--- config.mk ---
export PLATFORM = asap7
export DESIGN_NAME = seg7_mux_drv_flat
export DESIGN_NICKNAME = d
export VERILOG_FILES = /design/src/rtl/seg7_pkg.sv /design/src/rtl/seg7_mux_drv_if.sv /design/src/rtl/seg7_glyph_dec.sv /design/src/rtl/seg7_mux_drv.sv /design/src/flat_wrapper.sv
export SDC_FILE = /design/constraint.sdc
export NUM_CORES = 1
export LEC_CHECK = 0
export BUFFER_PORTS_ARGS = -buffer_cell BUFx2_ASAP7_75t_R
export CAP_MARGIN = 20
export CORE_AREA = 1 1 12.1 12.3
export CORNER = BC
export CTS_CLUSTER_DIAMETER = 40
export DETAILED_ROUTE_END_ITERATION = 10
export DIE_AREA = 0 0 13.1 13.3
export GPL_ROUTABILITY_DRIVEN = 0
export GPL_TIMING_DRIVEN = 0
export PLACE_DENSITY = 0.87
export SKIP_CTS_REPAIR_TIMING = 1
export SYNTH_ARGS = -nofsm -noshare
export SYNTH_HDL_FRONTEND = slang
export SYNTH_SLANG_ARGS = --single-unit
--- constraint.sdc ---
# times in ps, capacitances in fF
create_clock -name clk -period 400 [get_ports clk]
set_clock_uncertainty 10 [all_clocks]
set_input_delay 20 -clock clk [delete_from_list [all_inputs] [get_ports clk]]
set_output_delay 20 -clock clk [all_outputs]
set_load 1 [all_outputs]
--- src/rtl/seg7_pkg.sv ---
// seg7_pkg -- shared constants and the nibble-to-glyph decode for the
// multiplexed 7-segment driver.
//   SUBSLOTS     brightness sub-slots per digit slot
//   GLYPH_*      active-high segment patterns, bit order {a,b,c,d,e,f,g,dp}
//   seg7_decode  nibble + hex_mode -> glyph (dp bit always 0)
package seg7_pkg;

  localparam int SUBSLOTS = 32'd16;

  localparam logic [7:0] GLYPH_0     = 8'hFC;
  localparam logic [7:0] GLYPH_1     = 8'h60;
  localparam logic [7:0] GLYPH_2     = 8'hDA;
  localparam logic [7:0] GLYPH_3     = 8'hF2;
  localparam logic [7:0] GLYPH_4     = 8'h66;
  localparam logic [7:0] GLYPH_5     = 8'hB6;
  localparam logic [7:0] GLYPH_6     = 8'hBE;
  localparam logic [7:0] GLYPH_7     = 8'hE0;
  localparam logic [7:0] GLYPH_8     = 8'hFE;
  localparam logic [7:0] GLYPH_9     = 8'hF6;
  localparam logic [7:0] GLYPH_A     = 8'hEE;
  localparam logic [7:0] GLYPH_B     = 8'h3E;
  localparam logic [7:0] GLYPH_C     = 8'h9C;
  localparam logic [7:0] GLYPH_D     = 8'h7A;
  localparam logic [7:0] GLYPH_E     = 8'h9E;
  localparam logic [7:0] GLYPH_F     = 8'h8E;
  localparam logic [7:0] GLYPH_BLANK = 8'h00;

  // Letters only exist in hex mode; an X/Z nibble falls through to blank.
  function automatic logic [7:0] seg7_decode(input logic [3:0] nibble,
                                             input logic       hex_mode);
    logic [7:0] g;
    case (nibble)
      4'h0:    g = GLYPH_0;
      4'h1:    g = GLYPH_1;
      4'h2:    g = GLYPH_2;
      4'h3:    g = GLYPH_3;
      4'h4:    g = GLYPH_4;
      4'h5:    g = GLYPH_5;
      4'h6:    g = GLYPH_6;
      4'h7:    g = GLYPH_7;
      4'h8:    g = GLYPH_8;
      4'h9:    g = GLYPH_9;
      4'hA:    g = hex_mode ? GLYPH_A : GLYPH_BLANK;
      4'hB:    g = hex_mode ? GLYPH_B : GLYPH_BLANK;
      4'hC:    g = hex_mode ? GLYPH_C : GLYPH_BLANK;
      4'hD:    g = hex_mode ? GLYPH_D : GLYPH_BLANK;
      4'hE:    g = hex_mode ? GLYPH_E : GLYPH_BLANK;
      4'hF:    g = hex_mode ? GLYPH_F : GLYPH_BLANK;
      default: g = GLYPH_BLANK;
    endcase
    return g;
  endfunction

endpackage

--- src/rtl/seg7_mux_drv_if.sv ---
// seg7_mux_drv_if -- display-data bundle feeding the 7-segment driver.
//   data        4*NUM_DIGITS nibbles, nibble i -> digit i (digit 0 rightmost)
//   dp          per-digit decimal point
//   hex_mode    1: 0-F glyphs, 0: BCD (A-F blank)
//   lzb_en      leading-zero blanking enable
//   bright      0 (dark) .. 15 (15/16 duty)
//   blink_mask  digits that blink when built with SEG7_BLINK_EN
// Modports: master = display-data logic, slave = driver.
interface seg7_mux_drv_if #(
  parameter int NUM_DIGITS = 8
);
  logic [4*NUM_DIGITS-1:0] data;
  logic [NUM_DIGITS-1:0]   dp;
  logic                    hex_mode;
  logic                    lzb_en;
  logic [3:0]              bright;
  logic [NUM_DIGITS-1:0]   blink_mask;

  modport master (output data, dp, hex_mode, lzb_en, bright, blink_mask);
  modport slave  (input  data, dp, hex_mode, lzb_en, bright, blink_mask);
endinterface

--- src/rtl/seg7_glyph_dec.sv ---
// seg7_glyph_dec -- combinational nibble + dp -> active-high segment pattern.
//   nibble    digit value
//   hex_mode  enables the A-F letters
//   blank     leading-zero blanked: a-g off, dp still shown
//   dp        decimal point for this digit
//   pattern   {a,b,c,d,e,f,g,dp}, active high (polarity handled by the top)
module seg7_glyph_dec
  import seg7_pkg::*;
(
  input  logic [3:0] nibble,
  input  logic       hex_mode,
  input  logic       blank,
  input  logic       dp,
  output logic [7:0] pattern
);

  logic [7:0] glyph_s;

  // Glyph lookup, then splice in the decimal point
  always_comb begin
    glyph_s = seg7_decode(nibble, hex_mode);
    pattern = GLYPH_BLANK;
    if (blank) begin
      pattern = {7'b000_0000, dp};
    end else begin
      pattern = {glyph_s[7:1], dp};
    end
  end

endmodule

--- src/rtl/seg7_mux_drv.sv ---
// seg7_mux_drv -- N-digit multiplexed 7-segment driver with hex/BCD decode,
// leading-zero blanking, per-digit dp, 16-step brightness PWM and a dark
// guard sub-slot at the start of every digit slot. Single clock domain.
//   clk, rst_n   clock, async active-low reset
//   disp         seg7_mux_drv_if.slave display inputs (shadowed per frame)
//   seg          {a,b,c,d,e,f,g,dp} at SEG_ACTIVE_LOW polarity
//   dig          one-hot digit select at DIG_ACTIVE_LOW polarity
//   frame_start  one-cycle pulse on the first cycle of each frame
// Build option: define SEG7_BLINK_EN to add the blink frame counter and the
// blink_mask shadow; otherwise blink_mask is ignored.
module seg7_mux_drv
  import seg7_pkg::*;
#(
  parameter int NUM_DIGITS     = 8,
  parameter int DIGIT_CYCLES   = 5000,
  parameter int SEG_ACTIVE_LOW = 0,
  parameter int DIG_ACTIVE_LOW = 1,
  parameter int BLINK_FRAMES   = 128
) (
  input  logic                  clk,
  input  logic                  rst_n,
  seg7_mux_drv_if.slave         disp,
  output logic [7:0]            seg,
  output logic [NUM_DIGITS-1:0] dig,
  output logic                  frame_start
);

  localparam int SUB_LEN = DIGIT_CYCLES / SUBSLOTS;
  localparam int CW      = $clog2(DIGIT_CYCLES);
  localparam int DW      = $clog2(NUM_DIGITS);

  localparam logic [CW-1:0] SLOT_LAST = CW'(DIGIT_CYCLES - 1);
  localparam logic [CW-1:0] SUB_LAST  = CW'(SUB_LEN - 1);
  localparam logic [DW-1:0] POS_LAST  = DW'(NUM_DIGITS - 1);

  // XOR masks: all-ones for active-low outputs, so "off" is the mask itself.
  localparam logic [7:0] SEG_OFF =
    (SEG_ACTIVE_LOW != 0) ? 8'hFF : 8'h00;
  localparam logic [NUM_DIGITS-1:0] DIG_OFF =
    (DIG_ACTIVE_LOW != 0) ? {NUM_DIGITS{1'b1}} : {NUM_DIGITS{1'b0}};

  // Scan position. pos_r counts up from 0 while the digit index counts down
  // from NUM_DIGITS-1, so the all-zero reset state is the frame boundary.
  logic [CW-1:0] slot_cnt_r;
  logic [CW-1:0] sub_cnt_r;
  logic [3:0]    sub_idx_r;
  logic [DW-1:0] pos_r;

  // Per-frame shadows of the display inputs
  logic [4*NUM_DIGITS-1:0] data_sh_r;
  logic [NUM_DIGITS-1:0]   dp_sh_r;
  logic                    hex_sh_r;
  logic                    lzb_sh_r;
  logic [3:0]              bright_sh_r;

  logic [7:0]            seg_r;
  logic [NUM_DIGITS-1:0] dig_r;
  logic                  frame_start_r;

  logic                  boundary_s;
  logic                  frame_last_s;
  logic [DW-1:0]         dig_idx_s;
  logic [3:0]            cur_nib_s;
  logic                  cur_dp_s;
  logic                  cur_blank_s;
  logic [NUM_DIGITS-1:0] blank_s;
  logic                  zero_run_s;
  logic [7:0]            glyph_s;
  logic [NUM_DIGITS-1:0] dig_onehot_s;
  logic                  blink_dark_s;
  logic                  lit_s;

  assign boundary_s   = (pos_r == {DW{1'b0}}) && (slot_cnt_r == {CW{1'b0}});
  assign frame_last_s = (pos_r == POS_LAST) && (slot_cnt_r == SLOT_LAST);
  assign dig_idx_s    = POS_LAST - pos_r;
  assign cur_nib_s    = data_sh_r[{dig_idx_s, 2'b00} +: 4];
  assign cur_dp_s     = dp_sh_r[dig_idx_s];
  assign cur_blank_s  = blank_s[dig_idx_s];
  assign dig_onehot_s = {{(NUM_DIGITS-1){1'b0}}, 1'b1} << dig_idx_s;

  // Slot / sub-slot / digit scan counters. The last sub-slot absorbs any
  // remainder when DIGIT_CYCLES is not an exact multiple of SUBSLOTS.
  always_ff @(posedge clk or negedge rst_n) begin
    if (!rst_n) begin
      slot_cnt_r <= {CW{1'b0}};
      sub_cnt_r  <= {CW{1'b0}};
      sub_idx_r  <= 4'd0;
      pos_r      <= {DW{1'b0}};
    end else if (slot_cnt_r == SLOT_LAST) begin
      slot_cnt_r <= {CW{1'b0}};
      sub_cnt_r  <= {CW{1'b0}};
      sub_idx_r  <= 4'd0;
      pos_r      <= (pos_r == POS_LAST) ? {DW{1'b0}} : pos_r + 1'b1;
    end else begin
      slot_cnt_r <= slot_cnt_r + 1'b1;
      if ((sub_cnt_r == SUB_LAST) && (sub_idx_r != 4'd15)) begin
        sub_cnt_r <= {CW{1'b0}};
        sub_idx_r <= sub_idx_r + 4'd1;
      end else begin
        sub_cnt_r <= sub_cnt_r + 1'b1;
      end
    end
  end

  // Input capture and strobe at the frame boundary
  always_ff @(posedge clk or negedge rst_n) begin
    if (!rst_n) begin
      data_sh_r     <= {(4*NUM_DIGITS){1'b0}};
      dp_sh_r       <= {NUM_DIGITS{1'b0}};
      hex_sh_r      <= 1'b0;
      lzb_sh_r      <= 1'b0;
      bright_sh_r   <= 4'd0;
      frame_start_r <= 1'b0;
    end else begin
      frame_start_r <= boundary_s;
      if (boundary_s) begin
        data_sh_r   <= disp.data;
        dp_sh_r     <= disp.dp;
        hex_sh_r    <= disp.hex_mode;
        lzb_sh_r    <= disp.lzb_en;
        bright_sh_r <= disp.bright;
      end else begin
        data_sh_r   <= data_sh_r;
        dp_sh_r     <= dp_sh_r;
        hex_sh_r    <= hex_sh_r;
        lzb_sh_r    <= lzb_sh_r;
        bright_sh_r <= bright_sh_r;
      end
    end
  end

  // Leading-zero blanking: a digit blanks while every digit from the top
  // down to it is a zero nibble without dp. Digit 0 never blanks.
  always_comb begin
    blank_s    = {NUM_DIGITS{1'b0}};
    zero_run_s = lzb_sh_r;
    for (int i = NUM_DIGITS - 1; i >= 1; i--) begin
      zero_run_s = zero_run_s & (data_sh_r[4*i +: 4] == 4'h0) & ~dp_sh_r[i];
      blank_s[i] = zero_run_s;
    end
  end

  seg7_glyph_dec u_glyph (
    .nibble   (cur_nib_s),
    .hex_mode (hex_sh_r),
    .blank    (cur_blank_s),
    .dp       (cur_dp_s),
    .pattern  (glyph_s)
  );

`ifdef SEG7_BLINK_EN
  localparam int FW = (BLINK_FRAMES > 1) ? $clog2(BLINK_FRAMES) : 1;
  localparam logic [FW-1:0] FRAME_CNT_LAST = FW'(BLINK_FRAMES - 1);

  logic [NUM_DIGITS-1:0] blink_sh_r;
  logic [FW-1:0]         frame_cnt_r;
  logic                  blink_phase_r;

  // Blink phase flips after every BLINK_FRAMES completed frames
  always_ff @(posedge clk or negedge rst_n) begin
    if (!rst_n) begin
      blink_sh_r    <= {NUM_DIGITS{1'b0}};
      frame_cnt_r   <= {FW{1'b0}};
      blink_phase_r <= 1'b0;
    end else begin
      blink_sh_r <= boundary_s ? disp.blink_mask : blink_sh_r;
      if (frame_last_s && (frame_cnt_r == FRAME_CNT_LAST)) begin
        frame_cnt_r   <= {FW{1'b0}};
        blink_phase_r <= ~blink_phase_r;
      end else if (frame_last_s) begin
        frame_cnt_r   <= frame_cnt_r + 1'b1;
        blink_phase_r <= blink_phase_r;
      end else begin
        frame_cnt_r   <= frame_cnt_r;
        blink_phase_r <= blink_phase_r;
      end
    end
  end

  assign blink_dark_s = blink_phase_r & blink_sh_r[dig_idx_s];
`else
  logic unused_blink_s;
  assign unused_blink_s = ^{disp.blink_mask, frame_last_s, BLINK_FRAMES[0]};
  assign blink_dark_s   = 1'b0;
`endif

  // Sub-slot 0 is the ghost guard; sub-slots 1..bright are lit.
  assign lit_s = (sub_idx_r != 4'd0) && (sub_idx_r <= bright_sh_r) &&
                 !cur_blank_s && !blink_dark_s;

  // Pin registers: pattern and digit select update on the same edge
  always_ff @(posedge clk or negedge rst_n) begin
    if (!rst_n) begin
      seg_r <= SEG_OFF;
      dig_r <= DIG_OFF;
    end else if (lit_s) begin
      seg_r <= glyph_s ^ SEG_OFF;
      dig_r <= dig_onehot_s ^ DIG_OFF;
    end else begin
      seg_r <= SEG_OFF;
      dig_r <= DIG_OFF;
    end
  end

  assign seg         = seg_r;
  assign dig         = dig_r;
  assign frame_start = frame_start_r;

endmodule
--- src/flat_wrapper.sv ---
// flat-port wrapper written by rule: the top's interface ports become plain ports
module seg7_mux_drv_flat import seg7_pkg::*;
#(
  parameter int NUM_DIGITS     = 8,
  parameter int DIGIT_CYCLES   = 5000,
  parameter int SEG_ACTIVE_LOW = 0,
  parameter int DIG_ACTIVE_LOW = 1,
  parameter int BLINK_FRAMES   = 128
)
  (clk, rst_n, seg, dig, frame_start, disp_data, disp_dp, disp_hex_mode, disp_lzb_en, disp_bright, disp_blink_mask);
  seg7_mux_drv_if #(.NUM_DIGITS(NUM_DIGITS)) disp_i ();
  input  logic clk;
  input  logic rst_n;
  output logic [7:0] seg;
  output logic [NUM_DIGITS-1:0] dig;
  output logic frame_start;
  input wire logic [$bits(disp_i.data)-1:0] disp_data;
  input wire logic [$bits(disp_i.dp)-1:0] disp_dp;
  input wire logic [$bits(disp_i.hex_mode)-1:0] disp_hex_mode;
  input wire logic [$bits(disp_i.lzb_en)-1:0] disp_lzb_en;
  input wire logic [$bits(disp_i.bright)-1:0] disp_bright;
  input wire logic [$bits(disp_i.blink_mask)-1:0] disp_blink_mask;
  assign disp_i.data = disp_data;
  assign disp_i.dp = disp_dp;
  assign disp_i.hex_mode = disp_hex_mode;
  assign disp_i.lzb_en = disp_lzb_en;
  assign disp_i.bright = disp_bright;
  assign disp_i.blink_mask = disp_blink_mask;
  seg7_mux_drv #(.NUM_DIGITS(NUM_DIGITS), .DIGIT_CYCLES(DIGIT_CYCLES), .SEG_ACTIVE_LOW(SEG_ACTIVE_LOW), .DIG_ACTIVE_LOW(DIG_ACTIVE_LOW), .BLINK_FRAMES(BLINK_FRAMES)) u_core (.clk(clk), .rst_n(rst_n), .disp(disp_i), .seg(seg), .dig(dig), .frame_start(frame_start));
endmodule
==> reports/results.txt, run 1 <==
worst reg-to-reg path cell count -> 7
Rows -> 41
fin crit share -> 69.27%
WL per Instance -> 1.954 um
commonest non-fill, non-tap cells in the layout -> BUFx2, DFFASRHQNx1, TIEHIx1
die height -> 13.30 um
Slew @ Worst Pin -> 98.00 ps
maximum VDD drop -> 3536 uV
Placed Cells -> 723
commonest non-fill, non-tap cell in the layout -> BUFx2
Clock Latency Late Sink -> 51 ps
worst path arrival time -> 307 ps
Distinct cells, synth -> 36
Reg clk slew, reported paths -> 22 ps
Die X -> 13.10 um
simple-gate portion of the synthesized area -> 23.20%
vias in the first global route -> 4682
Synth area leader -> DFFASRHQNx1
Tmin final -> 277.1 ps
GR Overflow Total -> 0
Clock Tree Buf Depth -> 2
proportion of netlist area held by the largest area contributor -> 50.88%
Hold WS -> 2.507 ps
register area share after synthesis -> 50.88%
largest family of logic cells by synthesized area -> simple AND/OR/NAND/NOR gates
die area -> 174.2 um2
min-delay src -> disp_lzb_en
Reg2Reg Setup Slack -> 123 ps
final core occ -> 77.06%
Max FO, Critical Path -> 5
crit end category -> flop
Pleak -> 48.04 nW
ANT nets after route -> 0
final HPWL from detailed placement -> 1.091 mm
Power Density -> 6368 nW/um2
Starting Density -> 58.37%
Num CTS Buffers -> 9
synthesized area per cell -> 0.1490 um2
Synth warnings -> 1
max-cap violation count -> 0
core footprint -> 122.5 um2
CP Launch Type -> flop
pin count of the biggest net entering global routing -> 41
Pins Over Slew Limit -> 0
WL final -> 1.688 mm
reg2reg start -> u_core.sub_cnt_r[0]
fmax -> 3609 MHz
CP required -> 430 ps
hold path depth -> 5
complex-gate fraction of the synthesized area -> 16.37%
initial drt markers -> 135
post-synthesis xor/xnor area fraction -> 3.363%
Hold Crit Class -> input pin to flop
Layout area overhead -> 32.02%
unrepaired setup endpoints after global routing -> no
n_diodes -> 0
clock root buffer -> BUFx4
reg2reg end -> u_core.sub_cnt_r[12]
finished layout cell area -> 94.43 um2
Ports -> 73
non-filler cells in the finished layout -> 864
endpoints failing hold -> 0
Syn Std Cell Area -> 71.53 um2
H-tree level count -> 3
gr usage total -> 10.27%
first-pass GRT wire length -> 2.304 mm
Placed Area -> 83.38 um2
routed vias/inst -> 6.773
drt drc -> 0
Vias -> 5852
Gate Count Post-Synth -> 480
Multi-input gate area -> 31.10 um2
Hold Path End -> u_core.lzb_sh_r
setup TNS -> 0 ps
CTS tree -> done
Synth area leaders -> DFFASRHQNx1, AO21x1, AND3x1, NAND2x1, NOR2x1
fillers -> 486
Worst slew margin -> 69.38%
CTS Sinks -> 96
proportion of layout cells with a drive suffix above 1 -> 40.66%
status -> finished clean
number of synthesized register bits -> 96
drt pass-1 iters -> 4
CP Class -> flop to flop
I/O Buffers -> 64
Setup Viol. Count Final -> 0
fin nets -> 833
Register Area -> 36.39 um2
post-synthesis adder-cell area fraction -> 0.5503%
through the flow:
stage          setup WS [ps]  total power (W)
2_1_floorplan          133.1        0.0003186
3_5_place_dp           125.4        0.0003441
3_3_place_gp           127.1        0.0003408
4_1_cts                123.5        0.0005686
5_1_grt                118.0        0.0006140
6_report               122.9        0.0006013
registers in the layout, summed over array words and instances, names as in the netlist:
register and cells:
u_core.bright_sh_r 4, u_core.data_sh_r 32, u_core.dig 8, u_core.dp_sh_r 8
u_core.frame_start 1, u_core.hex_sh_r 1, u_core.lzb_sh_r 1, u_core.pos_r 3
u_core.seg 8, u_core.slot_cnt_r 13, u_core.sub_cnt_r 13, u_core.sub_idx_r 4
cell families after synthesis:
kind of cell             count (synthesis)
AND/OR/NAND/NOR                        180
AO/OA/AOI/OAI                          113
flip-flops                              96
buffers and inverters                   72
XOR/XNOR                                15
adder cells (fa/ha/maj)                  3
other                                    1
worst max-delay path, cell delays in order (launching register included):
cell and delay [ps]:
DFFASRHQNx1 55, OR3x2 36, OR3x2 33, OR4x2 37, OR2x6 22, OR4x2 33, XOR2x2 26, AND2x4 13
routing by layer:
metal	global-route usage [%]	wire, um	vias up
M3	21.05	932	512
M6	0	0	0
M1	-	-	2144
M4	2.919	222	72
M5	2.590	63	0
M2	24.08	470	3124
M7	0	0	-
synthesized netlist by cell type:
master	count
AND2x2	21
AND2x4	1
AND3x1	38
AND4x1	10
AND5x1	5
AO21x1	57
AO221x1	3
AO32x1	3
AOI21x1	3
AOI221x1	3
AOI22x1	2
BUFx2	19
BUFx3	4
BUFx6f	1
DFFASRHQNx1	96
INVx1	47
INVx2	1
MAJx2	3
NAND2x1	33
NOR2x1	28
NOR3x1	1
OA211x2	11
OA21x2	21
OA222x2	1
OAI21x1	8
OAI22x1	1
OR2x2	6
OR2x6	1
OR3x1	18
OR3x2	2
OR3x4	1
OR4x1	12
OR4x2	3
TIEHIx1	1
XNOR2x2	3
XOR2x2	12
final cells by class:
class                      count  area share (%)
buffer                        24           1.992
clock buffer                  13           1.776
clock inverter                 3          0.2779
inverter                      48           2.239
multi-input combinational    311           32.93
sequential                    96           38.54
tap                           82           2.532
tie                           96           4.447
timing repair buffer         191           15.27
power breakdown:
group / leakage, nW / switching [W] / internal (W) / total [W]
clock network: 1.57 / 0.000126 / 0.000109 / 0.000235
logic: 35.6 / 0.0000447 / 0.0000507 / 0.0000954
registers: 10.9 / 0.00000879 / 0.000262 / 0.000271
worst max-delay path by stage:
stage	startpoint	end	slack (ps)	depth (start not counted)
2_1_floorplan	u_core.sub_cnt_r[0]	u_core.sub_cnt_r[12]	133	7
3_3_place_gp	u_core.sub_cnt_r[0]	u_core.sub_cnt_r[12]	127	7
3_5_place_dp	u_core.sub_cnt_r[0]	u_core.sub_cnt_r[12]	125	7
4_1_cts	u_core.sub_cnt_r[0]	u_core.sub_cnt_r[12]	124	7
5_1_grt	u_core.sub_cnt_r[0]	u_core.sub_cnt_r[12]	118	7
6_report	u_core.sub_cnt_r[0]	u_core.sub_cnt_r[12]	123	7
No activity file was read; power rests on OpenSTA's default activity.
==> inputs of run 2 (changes only) <==
- ABC_AREA: default -> 1
- CORE_AREA: 1 1 12.1 12.3 -> 1 1 13.8 14
- DIE_AREA: 0 0 13.1 13.3 -> 0 0 14.8 15
- PLACE_DENSITY: 0.87 -> 0.83
- clock period: 400 -> 225 ps (I/O delays scaled with it)
==> run 2 against run 1 <==
Worst setup slack worse by 130 ps. Critical path depth increased by 4. Largest power group unchanged. Die area rose by 27%. The run now ends with negative setup slack unresolved. Area after synthesis increased by 21%. Cell count rose by 28%.
==> reports/results.txt, run 2 <==
maximum VDD drop -> 4557 uV
Slew @ Worst Pin -> 75.42 ps
Synth area leader -> DFFASRHQNx1
worst reg-to-reg path cell count -> 11
n_diodes -> 0
die height -> 15 um
Clock Tree Buf Depth -> 2
Starting Density -> 53.73%
commonest non-fill, non-tap cell in the layout -> BUFx2
Rows -> 47
proportion of layout cells with a drive suffix above 1 -> 38.08%
Largest regs -> u_core.data_sh_r (32), u_core.slot_cnt_r (13), u_core.sub_cnt_r (13)
initial drt markers -> 208
worst path arrival time -> 256 ps
final core occ -> 71.96%
Synth warnings -> 1
pin count of the biggest net entering global routing -> 43
number of synthesized register bits -> 96
Power Density -> 9645 nW/um2
Placed Cells -> 905
routed vias/inst -> 6.350
Setup Viol. Count Final -> 6
fin crit share -> 101.5%
GR Overflow Total -> 0
Gate Count Post-Synth -> 650
Final Worst Setup Slack -> -3.478 ps
H-tree level count -> 3
synthesized area per cell -> 0.1337 um2
Hold Crit Class -> input pin to asynchronous set/reset pin
Clock Latency Late Sink -> 51 ps
proportion of netlist area held by the largest area contributor -> 41.88%
final HPWL from detailed placement -> 1.330 mm
Worst slew margin -> 76.43%
commonest non-fill, non-tap cells in the layout -> BUFx2, DFFASRHQNx1, TIEHIx1
Distinct cells, synth -> 35
WL final -> 1.965 mm
Largest register FFs -> 32
gr usage total -> 9.680%
unrepaired setup endpoints after global routing -> yes
Syn Std Cell Area -> 86.90 um2
Pleak -> 65.45 nW
I/O Buffers -> 64
core footprint -> 161.7 um2
most common cell in the netlist -> DFFASRHQNx1
Vias -> 7017
status -> complete, but fails checks
reg2reg start -> u_core.pos_r[1]
clock root buffer -> BUFx4
drt drc -> 0
WL per Instance -> 1.778 um
most common library cells after synthesis -> DFFASRHQNx1, INVx1, NOR2x1, NAND2x1, AO21x1
violated checks -> negative setup slack
CP Class -> flop to flop
Ports -> 73
predominant post-synthesis flop cell -> DFFASRHQNx1
Layout area overhead -> 33.93%
CTS Sinks -> 96
Reg2Reg Setup Slack -> -3 ps
endpoints failing hold -> 0
register with the most flip-flops -> u_core.data_sh_r
ANT nets after route -> 0
Synth area leaders -> DFFASRHQNx1, NOR2x1, NAND2x1, AOI21x1, AO21x1
CP required -> 252 ps
Max FO, Critical Path -> 10
CTS tree -> done
Tmin final -> 228.5 ps
Reg clk slew, reported paths -> 21 ps
die area -> 222.0 um2
Die X -> 14.80 um
Post-synth ARST share -> 100.0%
crit end category -> flop
drt pass-1 iters -> 4
reg2reg end -> u_core.seg[7]
first-pass GRT wire length -> 2.726 mm
vias in the first global route -> 5765
Num CTS Buffers -> 9
fin nets -> 1062
max-cap violation count -> 0
post-placement setup slack -> -1.230 ps
fmax -> 4377 MHz
register area share after synthesis -> 41.88%
CP Launch Type -> flop
non-filler cells in the finished layout -> 1105
Pins Over Slew Limit -> 0
run 2: logic make-up (layout without fill, tap and decap cells):
logic type / after synthesis / count (layout) / synth area share, %
other cells: 1 / 96 / 0.05034
compound gates: 142 / 142 / 17.33
simple gates: 267 / 267 / 29.46
xor+xnor: 13 / 13 / 2.399
flops: 96 / 96 / 41.88
buf+inv: 131 / 397 / 8.876
run 2: power breakdown:
part / leakage [nW] / switching, W / internal (W) / total [W]
clock network: 1.71 / 0.000219 / 0.000217 / 0.000436
registers: 10.9 / 0.0000184 / 0.000466 / 0.000485
logic: 52.8 / 0.000100 / 0.000102 / 0.000202
total: 65.5 / 0.000337 / 0.000785 / 0.00112
run 2: cell type report:
cell class | instances | area [um2]
clock inverters | 2 | 0.1895
plain buffers | 30 | 3.324
clock buffers | 14 | 1.866
multi-input cells | 422 | 43.58
tie cells | 96 | 4.199
well taps | 94 | 2.741
inverters | 101 | 4.739
fillers | 757 | 45.34
repair buffers | 250 | 19.35
flip-flops and latches | 96 | 36.39
run 2: worst max path at each step:
stage	cells after the start	startpoint	slack (ps)	endpoint
finish	11	u_core.pos_r[1]	-3	u_core.seg[7]
global route	11	u_core.pos_r[0]	-11	u_core.seg[7]
CTS	11	u_core.pos_r[0]	-4	u_core.dig[7]
detailed placement	11	u_core.pos_r[0]	-1	u_core.dig[7]
global placement	12	u_core.pos_r[0]	0.7	u_core.seg[7]
floorplan	11	u_core.pos_r[0]	12	u_core.seg[7]
run 2: routing by layer:
| metal | track usage (%) | up-vias | wire length, um |
|---|---|---|---|
| M2 | 22.45 | 3778 | 650 |
| M6 | 0 | 0 | 0 |
| M3 | 19.51 | 486 | 1051 |
| M4 | 2.339 | 61 | 201 |
| M7 | 0 | - | 0 |
| M1 | - | 2692 | - |
| M5 | 3.115 | 0 | 60 |
run 2: worst max-delay path: stages (launching register included):
cell	delay, ps
DFFASRHQNx1	46
BUFx6f	19
INVx2	10
BUFx6f	18
OAI21x1	12
AOI21x1	14
NOR2x2	19
NAND2x2	20
NAND2x1	12
NAND2x1	12
NOR2x1	9
AOI21x1	9
run 2: metrics by stage:
step                hold WS [ps]  setup TNS [ps]   power, W  instance area, um2
finish                     3.005          -8.389   0.001123               116.4
global route               4.417          -66.34   0.001151               116.4
CTS                       -40.67          -54.74   0.001051               101.2
detailed placement         14.97          -5.297  0.0006293               99.10
global placement           16.00               0  0.0006245               98.46
floorplan                 -24.54               0  0.0005831               91.05
==> inputs of run 3 (changes only) <==
- CELL_PAD_IN_SITES_DETAIL_PLACEMENT: default -> 2
- CELL_PAD_IN_SITES_GLOBAL_PLACEMENT: default -> 2
- CORE_AREA: 1 1 13.8 14 -> 1 1 16.9 17.1
- DIE_AREA: 0 0 14.8 15 -> 0 0 17.9 18.1
- PLACE_DENSITY: 0.83 -> default
- PLACE_DENSITY_LB_ADDON: default -> 0.08
==> run 3 against run 2 <==
The run still ends with negative setup slack unresolved. Total power decreased by 2.0%. Register-to-register slack got worse by 3 ps. Final area increased by 0.95%. First-iteration DRC count decreased by 46%. Cell count increased by 2.6%. Largest cell class unchanged. Count of clock-buffer cells in the layout decreased by 3. Critical endpoint unchanged. Global-route usage decreased by 1.2 points. Via count increased by 1.9%. Sequential power about the same. Utilization decreased by 25 points.
==> reports/results.txt, run 3 (synthesized netlist as in run 2, its figures left out) <==
Clock Tree Buf Depth -> 2
Layout area overhead -> 35.20%
GR Overflow Total -> 0
Power Density -> 9361 nW/um2
fin crit share -> 102.7%
Pins Over Slew Limit -> 0
Psw -> 0.0003689 W
M3 Resource Use GR -> 18.64%
Tmin final -> 231.0 ps
commonest non-fill, non-tap cells in the layout -> BUFx2, DFFASRHQNx1, TIEHIx1
Clock Latency Late Sink -> 52 ps
CTS Sinks -> 96
CP Launch Type -> flop
Slew @ Worst Pin -> 94.03 ps
routed vias/inst -> 6.306
CTS tree -> done
commonest non-fill, non-tap cell in the layout -> BUFx2
Clk pwr share -> 37.4%
post-placement setup slack -> -6.737 ps
Reg power frac -> 44.2%
Vias -> 7151
I/O Buffers -> 64
WL per Instance -> 2.273 um
first-pass GRT wire length -> 3.405 mm
M2 Use GR -> 18.79%
crit path to -> u_core.seg[7]
Hold Crit Class -> input pin to asynchronous set/reset pin
worst path arrival time -> 260 ps
die height -> 18.10 um
worst reg-to-reg path cell count -> 10
WL final -> 2.578 mm
final HPWL from detailed placement -> 1.803 mm
clock root buffer -> BUFx4
routing usage on M4 -> 1.951%
reg2reg start -> u_core.pos_r[1]
Num CTS Buffers -> 9
maximum VDD drop -> 2985 uV
drt pass-1 iters -> 4
proportion of layout cells with a drive suffix above 1 -> 38.48%
Starting Density -> 34.48%
Placed Area -> 99.80 um2
Reg clk slew, reported paths -> 25 ps
violated checks -> negative setup slack
busiest grt layer -> M2
Worst Setup SP -> u_core.pos_r[1]
H-tree level count -> 3
pin count of the biggest net entering global routing -> 38
Final Worst Setup Slack -> -6.039 ps
Placed Cells -> 929
Largest register FFs -> 32
drt drc -> 0
internal power -> 0.0007308 W
Rows -> 59
Reg2Reg Setup Slack -> -6 ps
core footprint -> 252.0 um2
ANT nets after route -> 0
fmax -> 4328 MHz
setup TNS -> -27.34 ps
unrepaired setup endpoints after global routing -> yes
initial drt markers -> 113
register with the most flip-flops -> u_core.data_sh_r
combinational power share -> 18.5%
CP required -> 254 ps
crit end category -> flop
Max FO, Critical Path -> 10
Switching Fraction -> 33.54%
reg2reg end -> u_core.seg[7]
Pleak -> 65.55 nW
endpoints failing hold -> 0
die area -> 324.0 um2
Worst slew margin -> 70.62%
CP Class -> flop to flop
Largest regs -> u_core.data_sh_r (32), u_core.slot_cnt_r (13), u_core.sub_cnt_r (13)
fin nets -> 1067
non-filler cells in the finished layout -> 1134
Setup Viol. Count Final -> 7
max-cap violation count -> 0
n_diodes -> 0
Die X -> 17.90 um
finished layout cell area -> 117.5 um2
Ports -> 73
vias in the first global route -> 6207
status -> complete, but fails checks
gr usage total -> 8.493%
[run 3: cell count changes in the layout (fill, tap and decap cells not counted), moves of 2 or more]
cell,change
NAND2x1,-2
BUFx4f,+2
BUFx3,+5
INVx3,+3
BUFx2,-3
BUFx12,-2
NAND2x2,+2
[run 3: how the worst min path moves through the flow]
| stage | start | cells after the start | slack, ps | to |
|---|---|---|---|---|
| after floorplan | rst_n | 0 | -25 | u_core.dig[0] |
| after global placement | disp_data[11] | 2 | 16 | u_core.data_sh_r[11] |
| after detailed placement | disp_data[18] | 2 | 16 | u_core.data_sh_r[18] |
| after CTS | disp_data[19] | 2 | -41 | u_core.data_sh_r[19] |
| after global routing | disp_data[26] | 6 | 3 | u_core.data_sh_r[26] |
| final | rst_n | 6 | 3 | u_core.data_sh_r[24] |
[run 3: power by group through the flow]
stage	clock network (W)	registers, W	logic (W)
5_1_grt	0.000434	0.000487	0.000214
3_3_place_gp	0	0.000501	0.000128
2_1_floorplan	0	0.000495	0.0000883
3_5_place_dp	0	0.000499	0.000134
4_1_cts	0.000414	0.000485	0.000134
6_report	0.000411	0.000486	0.000203
[run 3: critical path, cell delays in order, from the launching register on]
cell         delay [ps]
DFFASRHQNx1          42
BUFx3                20
BUFx4                30
OAI21x1              14
AOI21x1              15
NOR2x2               18
NAND2x2              19
INVx2                 9
NOR2x1               12
NOR2x1               12
AOI21x1              10
[run 3: per-stage QoR]
step | total power [W] | util (%) | hold slack, ps
finish | 0.001100 | 46.61 | 3.193
global route | 0.001134 | 46.61 | 2.818
CTS | 0.001033 | 40.39 | -41.15
detailed placement | 0.0006330 | 39.60 | 16.36
global placement | 0.0006281 | 39.34 | 16.14
floorplan | 0.0005831 | - | -24.54
[run 3: layout make-up]
type / count / area, um2
buffer: 30 / 3.412
clock buffer: 11 / 1.327
clock inverter: 5 / 0.6707
fill: 1750 / 134.6
inverter: 101 / 4.724
multi-input combinational: 422 / 43.65
sequential: 96 / 36.39
tap: 118 / 3.441
tie: 96 / 4.199
timing repair buffer: 255 / 19.67
[run 3: layer usage]
layer / share of wire [%] / vias to the layer above / wire [um]
M7: 0 / - / 0
M2: 38 / 4114 / 977
M4: 4.7 / 65 / 120
M3: 55 / 269 / 1416
M5: 2.5 / 0 / 64
M6: 0 / 0 / 0
M1: - / 2703 / -
